## src/rtl/microc_pkg.sv

```systemverilog
// Shared definitions for the microc datapath sequencer and the uc controller.
package microc_pkg;

  localparam int DEFAULT_PC_W        = 10;
  localparam int DEFAULT_INSTR_W     = 16;
  localparam int DEFAULT_OPC_W       = 6;
  localparam int DEFAULT_STACK_DEPTH = 4;

  // Opcode map decoded by uc; the sequencer only forwards the field.
  typedef enum logic [DEFAULT_OPC_W-1:0] {
    OPC_NOP  = 6'h00,
    OPC_LDI  = 6'h01,
    OPC_ADD  = 6'h02,
    OPC_SUB  = 6'h03,
    OPC_AND  = 6'h04,
    OPC_OR   = 6'h05,
    OPC_JMP  = 6'h10,
    OPC_JZ   = 6'h11,
    OPC_JNZ  = 6'h12,
    OPC_CALL = 6'h18,
    OPC_RET  = 6'h19,
    OPC_HALT = 6'h3F
  } opcode_e;

  // Source of the next program counter value.
  typedef enum logic [1:0] {
    PC_HOLD,
    PC_INC,
    PC_JMP,
    PC_POP
  } pc_sel_e;

endpackage

```

## src/rtl/microc_seq_if.sv

```systemverilog
// Control interface between uc (master) and the datapath sequencer (slave).
interface microc_seq_if
  import microc_pkg::*;
#(
  parameter int OPC_W = DEFAULT_OPC_W
);

  logic             s_inc;
  logic             s_call;
  logic             s_ret;
  logic             s_halt;
  logic             wez;
  logic [OPC_W-1:0] opcode;
  logic             zero;

  modport master (
    output s_inc, s_call, s_ret, s_halt, wez,
    input  opcode, zero
  );

  modport slave (
    input  s_inc, s_call, s_ret, s_halt, wez,
    output opcode, zero
  );

endinterface

```

## src/rtl/microc_ras.sv

```systemverilog
// Return-address stack: LIFO with occupancy count 0..DEPTH; push when full
// and pop when empty are ignored so the caller can flag them.
module microc_ras #(
  parameter int DEPTH = 4,
  parameter int W     = 10
) (
  input  logic                   clk,
  input  logic                   reset,
  input  logic                   push,
  input  logic                   pop,
  input  logic [W-1:0]           data_in,
  output logic [W-1:0]           top,
  output logic                   full,
  output logic                   empty,
  output logic [$clog2(DEPTH):0] sp
);

  localparam int AW   = $clog2(DEPTH);
  localparam int SP_W = AW + 1;

  logic [W-1:0]    mem_q [DEPTH];
  logic [SP_W-1:0] sp_q, sp_d;
  logic [SP_W-1:0] sp_m1;
  logic            wr_en;

  assign full  = (sp_q == SP_W'(DEPTH));
  assign empty = (sp_q == '0);
  assign wr_en = push && !full;
  assign sp_m1 = sp_q - 1'b1;
  assign top   = mem_q[sp_m1[AW-1:0]];
  assign sp    = sp_q;

  // NOTE: every always_comb output gets a default first so no path leaves it unassigned (no latch).
  always_comb begin
    sp_d = sp_q;
    if (wr_en) begin
      sp_d = sp_q + 1'b1;
    end else if (pop && !empty) begin
      sp_d = sp_q - 1'b1;
    end
  end

  // NOTE: sequential state uses non-blocking assignments so all flops update together at the edge.
  always_ff @(posedge clk) begin
    if (reset) begin
      sp_q <= '0;
    end else begin
      sp_q <= sp_d;
    end
  end

  // NOTE: storage is deliberately not reset; the count alone decides which entries are valid.
  always_ff @(posedge clk) begin
    if (wr_en) begin
      mem_q[sp_q[AW-1:0]] <= data_in;
    end
  end

endmodule

```

## src/rtl/microc_seq.sv

```systemverilog
// Instruction sequencer: PC, next-pc selection, return-address stack and
// registered zero flag for the single-cycle microc machine.
module microc_seq
  import microc_pkg::*;
#(
  parameter int PC_W        = DEFAULT_PC_W,
  parameter int INSTR_W     = DEFAULT_INSTR_W,
  parameter int OPC_W       = DEFAULT_OPC_W,
  parameter int STACK_DEPTH = DEFAULT_STACK_DEPTH
) (
  input  logic               clk,
  input  logic               reset,
  microc_seq_if.slave        uc,
  input  logic [INSTR_W-1:0] instr,
  input  logic [PC_W-1:0]    jmp_addr,
  input  logic               alu_zero,
  output logic [PC_W-1:0]    pc,
  output logic               stack_ovf,
  output logic               stack_unf
);

  logic [PC_W-1:0] pc_q, pc_d;
  logic            zero_q, zero_d;
  logic            ovf_q, ovf_d;
  logic            unf_q, unf_d;

  logic [PC_W-1:0] pc_inc;
  logic [PC_W-1:0] ras_top;
  logic            ras_full, ras_empty;
  logic            ras_push, ras_pop;
  logic [$clog2(STACK_DEPTH):0] ras_sp;
  pc_sel_e         pc_sel;

  // Natural width truncation gives the required wrap at 2**PC_W-1.
  assign pc_inc = pc_q + 1'b1;

  always_comb begin
    pc_sel   = PC_HOLD;
    ras_push = 1'b0;
    ras_pop  = 1'b0;
    ovf_d    = ovf_q;
    unf_d    = unf_q;
    zero_d   = uc.wez ? alu_zero : zero_q;

    // Halt blocks every stack operation; ret beats a simultaneous call.
    if (uc.s_halt) begin
      pc_sel = PC_HOLD;
    end else if (uc.s_ret) begin
      if (!ras_empty) begin
        pc_sel  = PC_POP;
        ras_pop = 1'b1;
      end else begin
        pc_sel = PC_INC;
        unf_d  = 1'b1;
      end
    end else if (uc.s_call) begin
      pc_sel = PC_JMP;
      if (!ras_full) begin
        ras_push = 1'b1;
      end else begin
        ovf_d = 1'b1;
      end
    end else begin
      pc_sel = uc.s_inc ? PC_INC : PC_JMP;
    end

    unique case (pc_sel)
      PC_HOLD: pc_d = pc_q;
      PC_INC:  pc_d = pc_inc;
      PC_JMP:  pc_d = jmp_addr;
      PC_POP:  pc_d = ras_top;
      default: pc_d = pc_q;
    endcase
  end

  always_ff @(posedge clk) begin
    if (reset) begin
      pc_q   <= '0;
      zero_q <= 1'b0;
      ovf_q  <= 1'b0;
      unf_q  <= 1'b0;
    end else begin
      pc_q   <= pc_d;
      zero_q <= zero_d;
      ovf_q  <= ovf_d;
      unf_q  <= unf_d;
    end
  end

  microc_ras #(
    .DEPTH (STACK_DEPTH),
    .W     (PC_W)
  ) u_ras (
    .clk     (clk),
    .reset   (reset),
    .push    (ras_push),
    .pop     (ras_pop),
    .data_in (pc_inc),
    .top     (ras_top),
    .full    (ras_full),
    .empty   (ras_empty),
    .sp      (ras_sp)
  );

  assign uc.opcode = instr[INSTR_W-1 -: OPC_W];
  assign uc.zero   = zero_q;
  assign pc        = pc_q;
  assign stack_ovf = ovf_q;
  assign stack_unf = unf_q;

endmodule

```

## src/flat_wrapper.sv

```systemverilog
// flat-port wrapper written by rule: the top's interface ports become plain ports
module microc_seq_flat import microc_pkg::*;
#(
  parameter int PC_W        = DEFAULT_PC_W,
  parameter int INSTR_W     = DEFAULT_INSTR_W,
  parameter int OPC_W       = DEFAULT_OPC_W,
  parameter int STACK_DEPTH = DEFAULT_STACK_DEPTH
)
  (clk, reset, instr, jmp_addr, alu_zero, pc, stack_ovf, stack_unf, uc_s_inc, uc_s_call, uc_s_ret, uc_s_halt, uc_wez, uc_opcode, uc_zero);
  microc_seq_if #(.OPC_W(OPC_W)) uc_i ();
  input  logic clk;
  input  logic reset;
  input  logic [INSTR_W-1:0] instr;
  input  logic [PC_W-1:0] jmp_addr;
  input  logic alu_zero;
  output logic [PC_W-1:0] pc;
  output logic stack_ovf;
  output logic stack_unf;
  input wire logic [$bits(uc_i.s_inc)-1:0] uc_s_inc;
  input wire logic [$bits(uc_i.s_call)-1:0] uc_s_call;
  input wire logic [$bits(uc_i.s_ret)-1:0] uc_s_ret;
  input wire logic [$bits(uc_i.s_halt)-1:0] uc_s_halt;
  input wire logic [$bits(uc_i.wez)-1:0] uc_wez;
  output wire logic [$bits(uc_i.opcode)-1:0] uc_opcode;
  output wire logic [$bits(uc_i.zero)-1:0] uc_zero;
  assign uc_i.s_inc = uc_s_inc;
  assign uc_i.s_call = uc_s_call;
  assign uc_i.s_ret = uc_s_ret;
  assign uc_i.s_halt = uc_s_halt;
  assign uc_i.wez = uc_wez;
  assign uc_opcode = uc_i.opcode;
  assign uc_zero = uc_i.zero;
  microc_seq #(.PC_W(PC_W), .INSTR_W(INSTR_W), .OPC_W(OPC_W), .STACK_DEPTH(STACK_DEPTH)) u_core (.clk(clk), .reset(reset), .uc(uc_i), .instr(instr), .jmp_addr(jmp_addr), .alu_zero(alu_zero), .pc(pc), .stack_ovf(stack_ovf), .stack_unf(stack_unf));
endmodule
```

## config.mk

```make
export PLATFORM = asap7
export DESIGN_NAME = microc_seq_flat
export DESIGN_NICKNAME = d
export VERILOG_FILES = /design/src/rtl/microc_pkg.sv /design/src/rtl/microc_seq_if.sv /design/src/rtl/microc_ras.sv /design/src/rtl/microc_seq.sv /design/src/flat_wrapper.sv
export SDC_FILE = /design/constraint.sdc
export NUM_CORES = 1
export LEC_CHECK = 0
export ABC_CLOCK_PERIOD_IN_PS = 300
export BUFFER_PORTS_ARGS = -buffer_cell BUFx2_ASAP7_75t_R
export CORE_MARGIN = 2
export CORE_UTILIZATION = 43
export CORNER = TC
export CTS_CLUSTER_SIZE = 10
export DETAILED_ROUTE_END_ITERATION = 8
export PLACE_DENSITY = 0.67
export SLEW_MARGIN = 10
export SYNTH_ARGS = -nofsm -noshare
export SYNTH_HDL_FRONTEND = slang
export SYNTH_SLANG_ARGS = --single-unit
```

## constraint.sdc

```tcl
# times in ps, capacitances in fF
create_clock -name clk -period 300 [get_ports clk]
set_clock_uncertainty 15 [all_clocks]
set_input_delay 60 -clock clk [delete_from_list [all_inputs] [get_ports clk]]
set_output_delay 60 -clock clk [all_outputs]
set_load 3 [all_outputs]
```

# [Word level (Yosys, flattened, before mapping)]
# Memories as Yosys holds them, arrays and structs flattened.
# Cells that the tools add are included.
[totals] regBits=16 ram_bits=40 in_bits=34 word_cells=41 n_memories=1
[op_classes] addsub=3 n_eq_ne=4 n_mux=17 bitwise_logic=2 n_reduce_logical=9
[mem_list] memory="u_core.u_ras.mem_q" depth=4 word_bits=10 read_ports=1 rd_ports_with_merged_regs=0 wr=1 line_no="microc_ras.sv:21" text="logic [W-1:0] mem_q [DEPTH];"
[op_table] cell="$pmux W10 S3" count=1
[op_table] cell="$add A10 B1 Y10 const B" count=1
[op_table] cell="$mux W2" count=5
[op_table] cell="$mux W1" count=9
[op_table] cell="$mux W3" count=2
[op_table] cell="$eq A2 B2 Y1 const B" count=2
[op_table] cell="$reduce_and A4 Y1" count=1
[op_table] cell="$add A3 B1 Y3 const B" count=1
[op_table] cell="$eq A3 B3 Y1 const B" count=1
[op_table] cell="$logic_not A3 Y1" count=1
[op_table] cell="$reduce_and A3 Y1" count=1
[op_table] cell="$sub A3 B1 Y3 const B" count=1
[op_table] cell="$eq A2 B1 Y1 const B" count=1
[op_table] cell="$logic_and A1 B1 Y1" count=2
[op_table] cell="$logic_not A1 Y1" count=2
[op_table] cell="$logic_not A2 Y1" count=1
[op_table] cell="$not A1 Y1" count=2
[op_table] cell="$reduce_bool A2 Y1" count=1

# [Longest topological paths before layout]
# Gate-level depths: netlist (run 1).
[logic_depth] depth_word=8 mapped_depth=7

# [Cells and area by module]
# Synthesis (run 1) repeated with hierarchy kept, for this count alone.
[hier_totals] cells_unflattened=382 hier_area_um2=46.292
[modules_own_cells] mod="microc_ras" instances=1 cells_per_inst=253 area_per_inst_um2=30.953 seq_area_each_um2=12.539
[modules_own_cells] mod="microc_seq" instances=1 cells_per_inst=129 area_per_inst_um2=15.338 seq_area_each_um2=3.791

# [Worst setup path before layout (run 1)]
# No wires, ideal clock.
[synth_path] path_type="reg-to-reg" start="reg u_core.pc_q[0] (netlist: u_core.pc[0])" end="mem u_core.u_ras.mem_q[2][9]" setup_time_ps=20.0 arrival_time_ps=259.9 slack_ps=5.1 path_stages_with_launch=7 n_path_buf=1 synth_period_minus_slack_ps=294.9 cell_sequence="DFFHQNx1 BUFx6f OR5x1 OR5x1 XNOR2x2 AND4x1 AO21x1"
[synth_via] elab_chain_len=1
[synth_rtl] item="start: declaration" line_no="microc_seq.sv:22" text="logic [PC_W-1:0] pc_q, pc_d;"
[synth_rtl] item="start signal: assignment" line_no="microc_seq.sv:83" text="pc_q <= pc_d;"
[synth_rtl] item="$add A10 B1 Y10" line_no="microc_seq.sv:35" text="assign pc_inc = pc_q + 1'b1;"
[synth_rtl] item="end: declaration" line_no="microc_ras.sv:21"
# Every way passes these cells.

# [Final worst setup path (run 1)]
[layout_path] start="reg u_core.pc_q[2] (netlist: u_core.pc[2])" end="mem u_core.u_ras.mem_q[2][9]"
# The elaborated chain is that of the path after synthesis.

==> impl_metrics.ini, run 1 <==
[clock_network]
clkLatencyLatePin_ps = 59
cts_setup_buffers = 0
cts_buffer_depth = 2
cts_hold_buf = 1
cts_buffers = 5
cts-htree-levels = 2
path_clk_slew_ps = 48
clock-root-buffer = BUFx2
clock-sinks = 56
cts_tree = built
cts_resized = 0

[logic_synthesis]
ys_top_cells_by_count = 56 x DFFHQNx1, 47 x NAND2x1, 36 x INVx1
synth_cells = 330
synth.distinct_cells = 26
synth_nets = 364
ys_async_sr_fraction = 0
ys_seq_area_frac = 0.394
synth_area_leaders = DFFHQNx1 39%, NAND2x1 9.9%, OA21x2 8.4%
netlist.area_leader.share = 0.394
avgSynthCellArea_sq_um = 0.126
yosys_warnings = 1
yosysMostFrequentCell = DFFHQNx1
synth_flop_cell = DFFHQNx1
netlist_area_sq_um = 41.5
synth_top_area_cell = DFFHQNx1
ys_ff_latch = 56

[run_status]
status = finished clean

[hold_path]
hold_start = jmp_addr[6]
holdPathEnd = u_core.pc[6]$_SDFFE_PP0N_
min_path_cells = 3
min_path_type = input port to register

[timing]
hold_violations = 0
setup_violations = 0
fin_crit_ps = 289
post-route-period-util = 0.965
max_freq_ghz = 3.46
tightest_slew_ps = 102
slew_viol_final = 0
rsz0062_at_grt = no
tns_ps = 0
slew_headroom = 0.681

[grt]
gr-usage-all-layers = 0.0514
grt_overflow = 0
grt_max_degree = 27
grt_pass1_vias = 2633
grt_pass1_wl_um = 1310

[layout]
diodes = 0
area_delta_synth_final_pct = 11.6
fillers = 478
num-nets-final = 394
layout-drive-gt1-share = 0.380

[worst_setup_path]
worstRegToRegCells = 5
crit_required_ps = 337
r2r_start = u_core.pc[2]$_SDFFE_PP0N_
path_class = register to register
end_kind = register
cp_max_fo = 5
r2r_slack_ps = 11
cp.arrival_ps = 326
critPathLaunchType = register
r2r_end = u_core.u_ras.mem_q[2][9]$_DFFE_PP_

[power]
peakVddDrop_v = 0.00342
p_per_area_nw_per_um2 = 12000
power_w = 0.000553
leakagePower_nw = 42.6

[floorplan]
dieArea_sq_um = 191
io_pins = 53
start_util = 0.451
die_h_um = 13.8
rows = 35
coreArea_sq_um = 91.9
die_w_um = 13.8

[placement]
dp_hpwl_um = 593
place_congestion = 0.556
io_buffer_count = 30

[detailed_routing]
antenna_left = 0
drcViolationCount = 0
drtIter0Drc = 67
wl_um = 808
m4_length_um = 56
dr.pass1.iters = 4
routedWlPerCell_um = 1.87
viasPerCell = 6.66
route.m3.wl_um = 362
vias = 2869
drt-m2-wl_um = 359

[run]
max_cap_violations = 0
-- where the power goes --
group          switching, W  internal [W]  total [W]  leakage (nW)
clock             0.0000657     0.0000296  0.0000954         0.614
sequential        0.0000277      0.000284   0.000311          12.5
combinational     0.0000623     0.0000842   0.000147          29.4
-- kinds of logic after synthesis --
family | Yosys count | share of synthesized area
AO/OA/AOI/OAI | 111 | 0.286
XOR/XNOR | 9 | 0.0355
buffers and inverters | 65 | 0.0904
flip-flops | 56 | 0.394
AND/OR/NAND/NOR | 89 | 0.194
-- area by class of cell --
type	count	area, sq um	share of cell area
timing repair buffer	51	4.24	0.0917
inverter	37	1.63	0.0353
tap	70	2.04	0.0441
multi-input combinational	209	21.4	0.462
sequential	56	16.3	0.353
clock buffer	8	0.627	0.0136
-- worst max-delay path, stage by stage (launching register included) --
cell,delay [ps]
DFFHQNx1,65
OR5x1,62
OR5x1,53
XNOR2x2,37
AND4x1,32
AO21x1,17
-- worst max path at each step --
stage                                    startpoint                                 end  slack, ps  cells past startpoint
final                     u_core.pc[2]$_SDFFE_PP0N_  u_core.u_ras.mem_q[2][9]$_DFFE_PP_         11                      5
after global placement    u_core.pc[3]$_SDFFE_PP0N_  u_core.u_ras.mem_q[2][9]$_DFFE_PP_         13                      5
after detailed placement  u_core.pc[3]$_SDFFE_PP0N_  u_core.u_ras.mem_q[2][9]$_DFFE_PP_         11                      5
after global routing      u_core.pc[3]$_SDFFE_PP0N_  u_core.u_ras.mem_q[2][9]$_DFFE_PP_          3                      5
after CTS                 u_core.pc[3]$_SDFFE_PP0N_  u_core.u_ras.mem_q[2][9]$_DFFE_PP_         11                      5
after floorplan           u_core.pc[0]$_SDFFE_PP0N_  u_core.u_ras.mem_q[2][9]$_DFFE_PP_          5                      6
-- per-stage QoR --
step                      std cells  instance area, sq um  hold slack, ps  worst slack [ps]  utilization
after floorplan                 330                  41.5            36.8              5.07            -
after global placement          422                  45.5            38.5              13.3        0.496
after detailed placement        422                  45.5            38.8              11.1        0.496
after CTS                       431                  46.2            5.99              10.7        0.503
after global routing            431                  46.2            4.39              2.66        0.503
final                           431                  46.2            7.26              10.6        0.503
-- layer usage --
layer,share of wire,vias up,global-route usage
M1,-,1167,-
M2,0.44,1553,0.125
M3,0.45,118,0.0946
M4,0.069,31,0.0127
M5,0.037,0,0.0186
M6,0,0,0
M7,0,-,0
-- sequential cells by signal, indices dropped and copies added (netlist names) --
| signal | cells |
|---|---|
| u_core.stack_unf | 1 |
| u_core.u_ras.mem_q | 40 |
| u_core.pc | 10 |
| u_core.stack_ovf | 1 |
| u_core.u_ras.sp | 3 |
| u_core.uc.zero | 1 |
-- layout by cell type, fill, tap and decap left out, drive strengths merged --
master	synthesis	routed
AO21	33	33
AO221	8	8
AND2	7	7
NAND3	1	1
NOR2	7	7
OAI21	6	6
OR4	2	2
DFFHQN	56	56
AOI21	7	7
OA21	34	34
OR5	2	2
XOR2	1	1
AND3	4	4
NAND2	47	47
AOI221	1	1
OR3	6	6
OR2	7	7
AO222	1	1
BUF	28	59
XNOR2	8	8
INV	37	37
OA211	21	21
AND4	6	6
Note: power is estimated with default switching activity, not from simulation.
==> inputs of run 2 (changes only) <==
--- a/config.mk
+++ b/config.mk
@@ -12,6 +12,7 @@
 export CORNER = TC
 export CTS_CLUSTER_SIZE = 10
 export DETAILED_ROUTE_END_ITERATION = 8
+export MAX_ROUTING_LAYER = M5
 export PLACE_DENSITY = 0.67
 export SLEW_MARGIN = 10
 export SYNTH_ARGS = -nofsm -noshare
==> impl_metrics.ini, run 2 (synthesized netlist as in run 1, its figures left out) <==
[worst_setup_path]
r2r_start = u_core.pc[4]$_SDFFE_PP0N_
cp_max_fo = 5
startpoint = u_core.pc[4]$_SDFFE_PP0N_
end_kind = register
critPathSlowestCell = DFFHQNx1
max_stage_delay_ps = 63
path_cells = OR5x1, OR3x1, XNOR2x1, AO221x1, OA211x2
crit_required_ps = 346
cp.arrival_ps = 333
critPathLaunchType = register
path_class = register to register

[detailed_routing]
drt-m2-wl_um = 363
vias = 2876
drcViolationCount = 0
dr.pass1.iters = 3
drtIter0Drc = 70
m4_length_um = 59
antenna_left = 0
wl_um = 807
viasPerCell = 6.61
route.m3.wl_um = 354
routedWlPerCell_um = 1.86

[grt]
grt_pass1_wl_um = 1300
grt_pass1_vias = 2630
grt_overflow = 0
grt_max_degree = 27
gr-usage-all-layers = 0.0664

[layout]
fin_cells = 435
fillers = 476
final_common_cell = DFFHQNx1
diodes = 0
ff_latch_area_sq_um = 16.3
area_delta_synth_final_pct = 12.2
layout_common_cells = 56 x DFFHQNx1, 47 x NAND2x1, 38 x BUFx2
num-nets-final = 398
multiInputGateArea_sq_um = 21.4
largest_reg_flops = 40
layout-drive-gt1-share = 0.386
postLayoutCoreUtil = 0.507

[floorplan]
io_pins = 53
coreArea_sq_um = 91.9
die_h_um = 13.8
start_util = 0.451
die_w_um = 13.8
rows = 35
dieArea_sq_um = 191

[power]
p_per_area_nw_per_um2 = 11900
peakVddDrop_v = 0.00370
leakagePower_nw = 42.9
power_w = 0.000554

[timing]
rsz0062_at_grt = no
slew_headroom = 0.671
slew_viol_final = 0
tns_ps = 0
hold_violations = 0
post-route-period-util = 0.957
tightest_slew_ps = 105
hold_ws_ps = 7.65
setup_violations = 0
fin_crit_ps = 287
max_freq_ghz = 3.48

[run]
max_cap_violations = 0

[run_status]
status = finished clean

[placement]
dp_hpwl_um = 598
place_congestion = 0.603
numPlacedInstances = 423
io_buffer_count = 30

[clock_network]
path_clk_slew_ps = 51
cts_resized = 0
clock-sinks = 56
cts_buffer_depth = 2
cts_buffers = 5
clock-root-buffer = BUFx2
clkLatencyLatePin_ps = 60
cts-htree-levels = 2
cts_tree = built

[hold_path]
hold_start = jmp_addr[6]
min_path_type = input port to register
==> run 2: cell types whose count changed in the layout (fill, tap and decap cells not counted), sizes merged <==
cell	change
INV	+1
BUF	+3
==> run 2: worst paths after layout <==
path | end | slack, ps | depth (start not counted)
max | u_core.pc[7]$_SDFFE_PP0N_ | 13 | 5
min | u_core.pc[6]$_SDFFE_PP0N_ | 8 | 3
max reg2reg | u_core.pc[7]$_SDFFE_PP0N_ | 13 | 5
min reg2reg | u_core.stack_unf$_SDFFE_PP0P_ | 38 | 1
==> run 2: area by class of cell <==
cell class,count,area share
clock buffer,7,0.0110
clock inverter,1,0.00219
inverter,37,0.0351
multi-input combinational,209,0.459
sequential,56,0.351
tap,70,0.0439
timing repair buffer,55,0.0975
==> run 2: power breakdown <==
part	switching (W)	internal [W]	leakage [nW]
logic	0.0000627	0.0000855	29.8
registers	0.0000275	0.000284	12.5
clock network	0.0000687	0.0000259	0.605
==> run 2: timing repair <==
action / CTS / global route
hold buffers: 1 / 0
endpoints found under the hold margin: 3 / 0
endpoints found under the setup margin: 0 / 2
setup buffers: 0 / 3
==> run 2: routing by layer <==
metal,part of all wire,up-vias,GRT usage
M1,-,1174,-
M5,0.037,0,0.0173
M7,0,-,-
M4,0.073,27,0.0171
M3,0.44,108,0.0935
M2,0.45,1567,0.121
M6,0,0,-
==> run 2: worst max-delay path, delay by kind of cell, from the launching register on <==
kind	cells	cell delay [ps]
flops	1	63
xor+xnor	1	34
simple gates	2	103
compound gates	2	71
==> run 2: metrics by stage <==
step | setup WS [ps] | area [sq um]
2_1_floorplan | 5.07 | 41.5
3_3_place_gp | 13.3 | 45.6
3_5_place_dp | 10.7 | 45.6
4_1_cts | 3.96 | 46.3
5_1_grt | 3.14 | 46.5
6_report | 12.8 | 46.5
==> inputs of run 3 (changes only) <==
--- a/config.mk
+++ b/config.mk
@@ -6,7 +6,7 @@
 export NUM_CORES = 1
 export LEC_CHECK = 0
 export ABC_CLOCK_PERIOD_IN_PS = 300
-export BUFFER_PORTS_ARGS = -buffer_cell BUFx2_ASAP7_75t_R
+export BUFFER_PORTS_ARGS = -buffer_cell BUFx4_ASAP7_75t_R
 export CORE_MARGIN = 2
 export CORE_UTILIZATION = 43
 export CORNER = TC
==> impl_metrics.ini, run 3 (synthesized netlist as in run 1, its figures left out) <==
[run_status]
status = finished clean

[grt]
grt_pass1_vias = 2556
grt_pass1_wl_um = 1300
gr-usage-all-layers = 0.0663
grt_max_degree = 19
grt_overflow = 0

[timing]
hold_ws_ps = 12.4
fin_crit_ps = 293
tns_ps = 0
setup_violations = 0
slew_viol_final = 0
rsz0062_at_grt = no
post-route-period-util = 0.977
slew_headroom = 0.600
max_freq_ghz = 3.41
tightest_slew_ps = 128
hold_violations = 0

[worst_setup_path]
cp.arrival_ps = 337
critPathSlowestCell = DFFHQNx2
r2r_start = u_core.u_ras.sp[0]$_SDFFE_PP0P_
path_delay_family = simple AND/OR/NAND/NOR gates
cp.depth = 5
max_stage_delay_ps = 86
path_class = register to register
critPathLaunchType = register
r2r_slack_ps = 7
path_cells = NAND3x1, AND3x1, NOR2x1, AO222x2, OA211x2
worstRegToRegCells = 5
cp_max_fo = 10
r2r_end = u_core.pc[4]$_SDFFE_PP0N_
crit_buf_inv = 0
crit_required_ps = 344
end_kind = register

[run]
max_cap_violations = 0

[placement]
io_buffer_count = 30
dp_hpwl_um = 613
place_congestion = 0.593

[detailed_routing]
routedWlPerCell_um = 1.86
wl_um = 811
viasPerCell = 6.70
vias = 2913
drcViolationCount = 0
drtIter0Drc = 73
antenna_left = 0
dr.pass1.iters = 5

[layout]
final_common_cell = DFFHQNx1
num-nets-final = 399
layout-drive-gt1-share = 0.389
largest_reg_flops = 40
diodes = 0
area_delta_synth_final_pct = 14.5
layout_common_cells = 55 x DFFHQNx1, 47 x NAND2x1, 36 x INVx1
fillers = 491

[floorplan]
coreArea_sq_um = 91.9
io_pins = 53
start_util = 0.451
die_h_um = 13.8
dieArea_sq_um = 191
rows = 35
die_w_um = 13.8

[power]
peakVddDrop_v = 0.00313
p_per_area_nw_per_um2 = 11600
leakagePower_nw = 45.1

[clock_network]
clock-root-buffer = BUFx2
clock-sinks = 56
cts_buffers = 5
clkLatencyLatePin_ps = 60
path_clk_slew_ps = 48
cts_buffer_depth = 2
cts_tree = built
cts-htree-levels = 2

[hold_path]
min_path_type = input port to register
holdPathEnd = u_core.u_ras.sp[2]$_SDFFE_PP0P_
hold_start = reset
min_path_cells = 3
-- run 3: how the worst max path moves through the flow --
stage                                               start                                 end  slack [ps]
final                     u_core.u_ras.sp[0]$_SDFFE_PP0P_           u_core.pc[4]$_SDFFE_PP0N_           7
after global routing      u_core.u_ras.sp[0]$_SDFFE_PP0P_           u_core.pc[4]$_SDFFE_PP0N_           2
after CTS                 u_core.u_ras.sp[0]$_SDFFE_PP0P_           u_core.pc[4]$_SDFFE_PP0N_           4
after detailed placement  u_core.u_ras.sp[0]$_SDFFE_PP0P_           u_core.pc[4]$_SDFFE_PP0N_           2
after global placement    u_core.u_ras.sp[0]$_SDFFE_PP0P_           u_core.pc[4]$_SDFFE_PP0N_           5
after floorplan                 u_core.pc[0]$_SDFFE_PP0N_  u_core.u_ras.mem_q[2][9]$_DFFE_PP_           5
-- run 3: layout make-up --
class	count	area (sq um)	share of cell area
clock inverters	2	0.146	0.00307
inverters	37	1.63	0.0344
repair buffers	56	5.55	0.117
well taps	70	2.04	0.0430
multi-input cells	209	21.4	0.450
flip-flops and latches	56	16.3	0.344
clock buffers	5	0.365	0.00768
-- run 3: per-stage QoR --
stage	utilization	total power [W]	instances	instance area, sq um	setup slack [ps]
3_5_place_dp	0.508	0.000473	425	46.7	2.49
6_report	0.517	0.000553	435	47.5	6.83
4_1_cts	0.515	0.000554	433	47.3	3.82
2_1_floorplan	-	0.000448	330	41.5	5.07
5_1_grt	0.517	0.000571	435	47.5	2.04
3_3_place_gp	0.508	0.000473	425	46.7	5.42
-- run 3: worst register-to-register path, stage delays in order (launching register included) --
cell	delay (ps)
DFFHQNx2	86
NAND3x1	35
AND3x1	34
NOR2x1	36
AO222x2	56
OA211x2	32
-- run 3: layer usage --
| metal | GRT usage | wire length [um] |
|---|---|---|
| M2 | 0.119 | 346 |
| M3 | 0.0965 | 367 |
| M4 | 0.0143 | 63 |
| M5 | 0.0180 | 34 |
| M6 | - | 0 |
| M7 | - | 0 |
-- run 3: repair_timing --
action,4_1_cts,5_1_grt
setup buffers,0,2
setup endpoints to repair,1,1
hold buffers,1,0
endpoints found under the hold margin,3,0
resized for setup,1,0
-- run 3: power breakdown --
group          internal (W)  leakage (nW)  total (W)  switching, W
Clock             0.0000202         0.495  0.0000881     0.0000679
Combinational     0.0000903          32.1   0.000153     0.0000627
Sequential         0.000284          12.6   0.000312     0.0000279
